[config.mk]
export PLATFORM = asap7
export DESIGN_NAME = instr_fetch_unit
export DESIGN_NICKNAME = d
export VERILOG_FILES = /design/src/rtl/mips_pkg.sv /design/src/rtl/instr_mem.sv /design/src/rtl/instr_fetch_unit.sv
export SDC_FILE = /design/constraint.sdc
export NUM_CORES = 2
export LEC_CHECK = 0
export BUFFER_PORTS_ARGS = -buffer_cell BUFx4_ASAP7_75t_R
export CORE_MARGIN = 1
export CORE_UTILIZATION = 40
export CORNER = TC
export CTS_CLUSTER_DIAMETER = 10
export CTS_CLUSTER_SIZE = 28
export DETAILED_ROUTE_END_ITERATION = 6
export GPL_TIMING_DRIVEN = 0
export HOLD_SLACK_MARGIN = 12.0
export PLACE_DENSITY = 0.61
export SLEW_MARGIN = 15
export SYNTH_ARGS = -nofsm -noshare
export SYNTH_HDL_FRONTEND = slang
export SYNTH_SLANG_ARGS = --single-unit
[constraint.sdc]
# times in ps, capacitances in fF
create_clock -name CLK -period 500 [get_ports CLK]
set_clock_uncertainty 15 [all_clocks]
set_input_delay 125 -clock CLK [delete_from_list [all_inputs] [get_ports CLK]]
set_output_delay 125 -clock CLK [all_outputs]
set_load 2 [all_outputs]
[src/rtl/mips_pkg.sv]
// Shared MIPS constants and the fetch FSM state type for the instruction-side blocks.
package mips_pkg;

  localparam logic [31:0] HALT_WORD = 32'hFC00_0000;
  localparam logic [31:0] NOP_WORD  = 32'h0000_0000;

  localparam int OPC_MSB = 31;
  localparam int OPC_LSB = 26;
  localparam logic [5:0] OPC_HALT = 6'b111111;

  typedef enum logic [1:0] {
    IDLE   = 2'd0,
    RUN    = 2'd1,
    HALTED = 2'd2
  } fetch_state_e;

  function automatic logic [5:0] opcode_of(input logic [31:0] w);
    return w[OPC_MSB:OPC_LSB];
  endfunction

endpackage

[src/rtl/instr_mem.sv]
// Instruction store: synchronous write, combinational read, contents survive reset.
module instr_mem #(
  parameter int DEPTH = 64,
  parameter int AW    = $clog2(DEPTH)
) (
  input  logic          i_clk,
  input  logic          i_we,
  input  logic [AW-1:0] i_waddr,
  input  logic [31:0]   i_wdata,
  input  logic [AW-1:0] i_raddr,
  output logic [31:0]   o_rdata
);

  logic [31:0] r_mem [DEPTH];

  always_ff @(posedge i_clk) begin
    if (i_we) r_mem[i_waddr] <= i_wdata;
  end

  assign o_rdata = r_mem[i_raddr];

endmodule

[src/rtl/instr_fetch_unit.sv]
// Program counter + fetch FSM streaming one registered instruction per cycle to execute_unit.
// Word at pc in cycle N appears on instr after the next edge; stall freezes everything, redirect squashes one slot.
module instr_fetch_unit #(
  parameter int          IMEM_DEPTH = 64,
  parameter logic [31:0] RESET_PC   = 32'h0000_0000,
  parameter logic [31:0] HALT_WORD  = mips_pkg::HALT_WORD,
  localparam int         AW         = $clog2(IMEM_DEPTH)
) (
  input  logic          CLK,
  input  logic          RST,
  input  logic          load_en,
  input  logic [AW-1:0] load_addr,
  input  logic [31:0]   load_data,
  input  logic          start,
  input  logic          stall,
  input  logic          redirect_valid,
  input  logic [31:0]   redirect_pc,
  output logic [31:0]   instr,
  output logic          instr_valid,
  output logic [31:0]   instr_pc,
  output logic [31:0]   pc,
  output logic          halted,
  output logic          fault
);

  import mips_pkg::*;

  fetch_state_e r_state;
  fetch_state_e w_state_nxt;

  logic [31:0] r_pc;
  logic [31:0] r_instr;
  logic [31:0] r_instr_pc;
  logic        r_instr_valid;
  logic        r_fault;

  logic [31:0] w_rd_data;
  logic        w_mem_we;
  logic        w_run;
  logic        w_redirect;
  logic        w_redirect_bad;
  logic        w_fetch;
  logic        w_pc_oor;
  logic        w_fetch_fault;
  logic        w_fetch_halt;

  instr_mem #(
    .DEPTH (IMEM_DEPTH),
    .AW    (AW)
  ) u_imem (
    .i_clk   (CLK),
    .i_we    (w_mem_we),
    .i_waddr (load_addr),
    .i_wdata (load_data),
    .i_raddr (r_pc[AW+1:2]),
    .o_rdata (w_rd_data)
  );

  // Range checks use the full address so a pc past the array never aliases back into it.
  assign w_run          = (r_state == RUN);
  assign w_redirect     = w_run && redirect_valid;
  assign w_redirect_bad = (redirect_pc[1:0] != 2'b00) || ((redirect_pc >> 2) >= 32'(IMEM_DEPTH));
  assign w_fetch        = w_run && !redirect_valid && !stall;
  assign w_pc_oor       = (r_pc >> 2) >= 32'(IMEM_DEPTH);
  assign w_fetch_fault  = w_fetch && w_pc_oor;
  assign w_fetch_halt   = w_fetch && !w_pc_oor && (w_rd_data == HALT_WORD);

  always_ff @(posedge CLK or posedge RST) begin
    if (RST) r_state <= IDLE;
    else     r_state <= w_state_nxt;
  end

  always_comb begin
    w_state_nxt = r_state;
    case (r_state)
      IDLE: begin
        if (start) w_state_nxt = RUN;
      end
      RUN: begin
        if (w_redirect) begin
          if (w_redirect_bad) w_state_nxt = HALTED;
        end else if (w_fetch_fault || w_fetch_halt) begin
          w_state_nxt = HALTED;
        end
      end
      HALTED:  w_state_nxt = HALTED;
      default: w_state_nxt = IDLE;
    endcase
  end

  always_comb begin
    halted   = (r_state == HALTED);
    w_mem_we = (r_state == IDLE) && load_en;
  end

  always_ff @(posedge CLK or posedge RST) begin
    if (RST) begin
      r_pc          <= RESET_PC;
      r_instr       <= NOP_WORD;
      r_instr_valid <= 1'b0;
      r_instr_pc    <= 32'h0;
      r_fault       <= 1'b0;
    end else if (w_redirect) begin
      r_pc          <= redirect_pc;
      r_instr       <= NOP_WORD;
      r_instr_valid <= 1'b0;
      if (w_redirect_bad) r_fault <= 1'b1;
    end else if (w_fetch_fault || w_fetch_halt) begin
      r_instr       <= NOP_WORD;
      r_instr_valid <= 1'b0;
      r_fault       <= w_fetch_fault;
    end else if (w_fetch) begin
      r_instr       <= w_rd_data;
      r_instr_valid <= 1'b1;
      r_instr_pc    <= r_pc;
      r_pc          <= r_pc + 32'd4;
    end
  end

  assign instr       = r_instr;
  assign instr_valid = r_instr_valid;
  assign instr_pc    = r_instr_pc;
  assign pc          = r_pc;
  assign fault       = r_fault;

endmodule

==> summary.md <==
| Metric | Value |
|---|---|
| Root buffer cell | `BUFx16f_ASAP7_75t_R` |
| Result of the run | `finished, violations left` |
| Cells taking the most area after synthesis | `DFFHQNx1_ASAP7_75t_R 42%, AO21x1_ASAP7_75t_R 17%, NOR2x1_ASAP7_75t_R 13%` |
| Register bit count reported by yosys | `2148` |
| Avg Inst Size Synth | `0.1285 sq um` |
| Reg clk slew, reported paths | `18 ps` |
| Global-route wire length before repair | `89.82 mm` |
| Ys async rst share | `4.655%` |
| Fraction of final layout cells with drive strength greater than 1 | `25.45%` |
| Finished layout cell area | `1557 sq um` |
| Synthesized instance count | `10960` |
| Avg Vias per Cell | `10.43` |
| Number of inserted filler cells in the final layout | `16890` |
| Pin count of the biggest net entering global routing | `34` |
| Predominant post-synthesis flop cell | `DFFHQNx1_ASAP7_75t_R` |
| Die Span Y | `61.35 microns` |
| Maximum vdd drop | `7867 uV` |
| Starting utilization of the core area | `40.19%` |
| Clock Path Buffers | `4` |
| First-iteration detailed-routing DRC count | `3708` |
| Total placed cells including tap cells | `11870` |
| Cell Rows | `219` |
| Violations in the final reports | `setup timing` |
| Count of inserted antenna diode cells | `0` |
| Proportion of synthesized chip area in sequential cells | `45.08%` |
| Drt first pass iters | `5` |
| Cell area after placement | `1451 sq um` |
| CP startpoint kind | `register` |
| Mapped Area | `1409 sq um` |
| Final clock period utilization by the worst path | `149.2%` |
| Max-cap violations | `0` |
| Routability Congestion | `0.7519` |
| Finish-stage setup viols | `82` |
| Final core area utilization | `44.41%` |
| DRC violation count after routing | `0` |
| Clock Latency Late Sink | `142 ps` |
| Final hold violations | `0` |
| Routed WL per cell | `6.015 microns` |
| Area Overhead vs Synth | `10.52%` |
| Number of different library cells in the post-synthesis netlist | `41` |
| Via count | `127500` |
| Die extent in x | `61.35 microns` |
| Pins over their slew limit | `0` |
| Unrepaired setup endpoints after global routing | `true` |
| TritonCTS clock tree | `done` |
| Register-to-register path setup slack | `-246 ps` |
| Fin worst setup slack | `-245.9 ps` |
| Total global-route track usage | `22.16%` |
| Worst relative slew slack | `21.81%` |
| Number of global-route vias before repair | `95530` |
| Endpoint kind of the worst setup timing path | `register` |
| Worst endpoint required time | `599 ps` |
| IO buf count | `142` |
| Remaining global-route overflow | `0` |
| Cell type contributing the most total cell area after synthesis | `DFFHQNx1_ASAP7_75t_R` |
| Number of sinks handled by clock tree synthesis | `2148` |
| Crit Path Class | `register to register` |
| Most frequent cells in the layout | `2699 x AO21x1_ASAP7_75t_R, 2085 x NOR2x1_ASAP7_75t_R, 2048 x DFFHQNx1_ASAP7_75t_R` |
| CTS buffer count | `124` |
| Worst Max-Slew Pin Slew | `250.2 ps` |
| Synth Warn # | `1` |
| Critical Path Fanout Max | `10` |
| Power, Total | `0.02652 W` |
| Routed Wire Length | `73.56 mm` |
| Number of antenna-violating nets in the routed design | `0` |
| Minimum clock period after layout | `745.9 ps` |
| Minimum hold slack | `35.32 ps` |
| # nets final | `11550` |
| Data arrival, critical path | `845 ps` |
| Number of levels the H-tree was split into | `3` |
| Overall die area | `3764 sq um` |
| Hold Crit Class | `input port to register` |
| I/O pin total | `175` |
| Most frequent standard cell in the layout excluding fill and tap cells | `AO21x1_ASAP7_75t_R` |
| Power density cells | `17030 nW/um^2` |
| Core Footprint | `3506 sq um` |
| Post-detail-place hpwl | `51.23 mm` |
| Leak | `1411 nW` |
| Post-route non-filler standard cell count | `12230` |
| Maximum frequency from static timing analysis | `1.341 GHz` |
| Area share of the largest cell type after synthesis | `42.39%` |
==> worst max-delay path, cell delays in order, from the launching register on <==
cell and delay, ps:
DFFASRHQNx1_ASAP7_75t_R 62, BUFx6f_ASAP7_75t_R 27, BUFx2_ASAP7_75t_R 60, BUFx2_ASAP7_75t_R 60, OA211x2_ASAP7_75t_R 76, OR3x1_ASAP7_75t_R 33, AND3x1_ASAP7_75t_R 24, AO211x2_ASAP7_75t_R 31
AO21x2_ASAP7_75t_R 42, OR5x1_ASAP7_75t_R 53, OR4x2_ASAP7_75t_R 51, OA21x2_ASAP7_75t_R 32, BUFx6f_ASAP7_75t_R 21, BUFx12f_ASAP7_75t_R 20, BUFx12f_ASAP7_75t_R 18, NAND2x1_ASAP7_75t_R 9
OA21x2_ASAP7_75t_R 24
==> final cells by class <==
class	instances	area [sq um]	share of cell area, %
plain buffers	1087	95.40	6.127
clock buffers	143	58.79	3.775
multi-input cells	7242	673.5	43.25
inverters	486	21.65	1.390
well taps	659	19.22	1.234
repair buffers	283	29.22	1.876
clock inverters	81	19.89	1.277
tie cells	100	4.374	0.2809
flip-flops and latches	2148	635.1	40.79
==> logic make-up (layout without fill, tap and decap cells) <==
| family | count (synthesis) | in the layout | synth area share, % |
|---|---|---|---|
| AOI/OAI and AO/OA | 3647 | 3647 | 25.25 |
| xor gates and xnor gates | 1 | 1 | 0.01138 |
| buffers and inverters | 1573 | 2080 | 7.227 |
| DFF | 2148 | 2148 | 45.08 |
| other | 1 | 100 | 0.003104 |
| and+or+nand+nor | 3594 | 3594 | 22.43 |
==> worst paths after layout <==
| path | from | cells past startpoint | endpoint |
|---|---|---|---|
| hold / removal | load_data[30] | 2 | u_imem.r_mem[4][30] |
| setup reg to reg | pc[3] | 16 | instr_pc[4] |
| setup / recovery | pc[3] | 16 | instr_pc[4] |
| min in group asynchronous | RST | 5 | instr[29] |
| hold reg to reg | fault | 1 | fault |
| max in group asynchronous | RST | 6 | instr_pc[21] |
==> synthesized netlist by cell type, types with 47 or more instances <==
cell type and n:
AND2x2_ASAP7_75t_R 675, AND3x1_ASAP7_75t_R 57, AO21x1_ASAP7_75t_R 2702, AO221x1_ASAP7_75t_R 56, AO22x1_ASAP7_75t_R 189, BUFx2_ASAP7_75t_R 1038
DFFASRHQNx1_ASAP7_75t_R 100, DFFHQNx1_ASAP7_75t_R 2048, INVx1_ASAP7_75t_R 483, NAND2x1_ASAP7_75t_R 453, NOR2x1_ASAP7_75t_R 2091, OA211x2_ASAP7_75t_R 447
OAI21x1_ASAP7_75t_R 47, OR2x2_ASAP7_75t_R 56, OR3x1_ASAP7_75t_R 179, OR4x1_ASAP7_75t_R 49
==> sequential cells by signal, summed over array words and instances, names as in the netlist <==
| name | count |
|---|---|
| r_state | 2 |
| instr_pc | 32 |
| pc | 32 |
| u_imem.r_mem | 2048 |
| instr_valid | 1 |
| fault | 1 |
| instr | 32 |
==> what timing repair did <==
action / CTS / global route
endpoints found under the setup margin: 84 / 82
hold buffers: 43 / 0
endpoints found under the hold margin: 55 / 0
gates cloned: 0 / 4
pin swaps: 5 / 33
gates resized for setup: 235 / 283
setup buffers: 14 / 77
==> routing by layer <==
layer  vias to the layer above  wire length [microns]  part of all wire, %  global-route usage, %
M4                        3327                  16850                   23                  18.80
M7                           -                     66                0.090                0.04666
M2                       69040                  19930                   27                  41.92
M5                         449                   5497                  7.5                  9.841
M1                       37490                      -                    -                      -
M6                          35                    622                 0.85                 0.1572
M3                       17190                  30600                   42                  39.87
==> power breakdown <==
group          switching [W]  internal [W]
Combinational        0.00737       0.00499
Sequential           0.00119       0.00793
Clock                0.00223       0.00281
==> per-stage QoR <==
step,setup slack [ps],TNS [ps]
after global routing,-224.3,-16217
after detailed placement,-360.1,-31436
final,-245.9,-17857
after floorplan,-34.23,-1261
after global placement,-357.5,-30705
after CTS,-213.8,-14977
(Power assumes the default switching activity.)
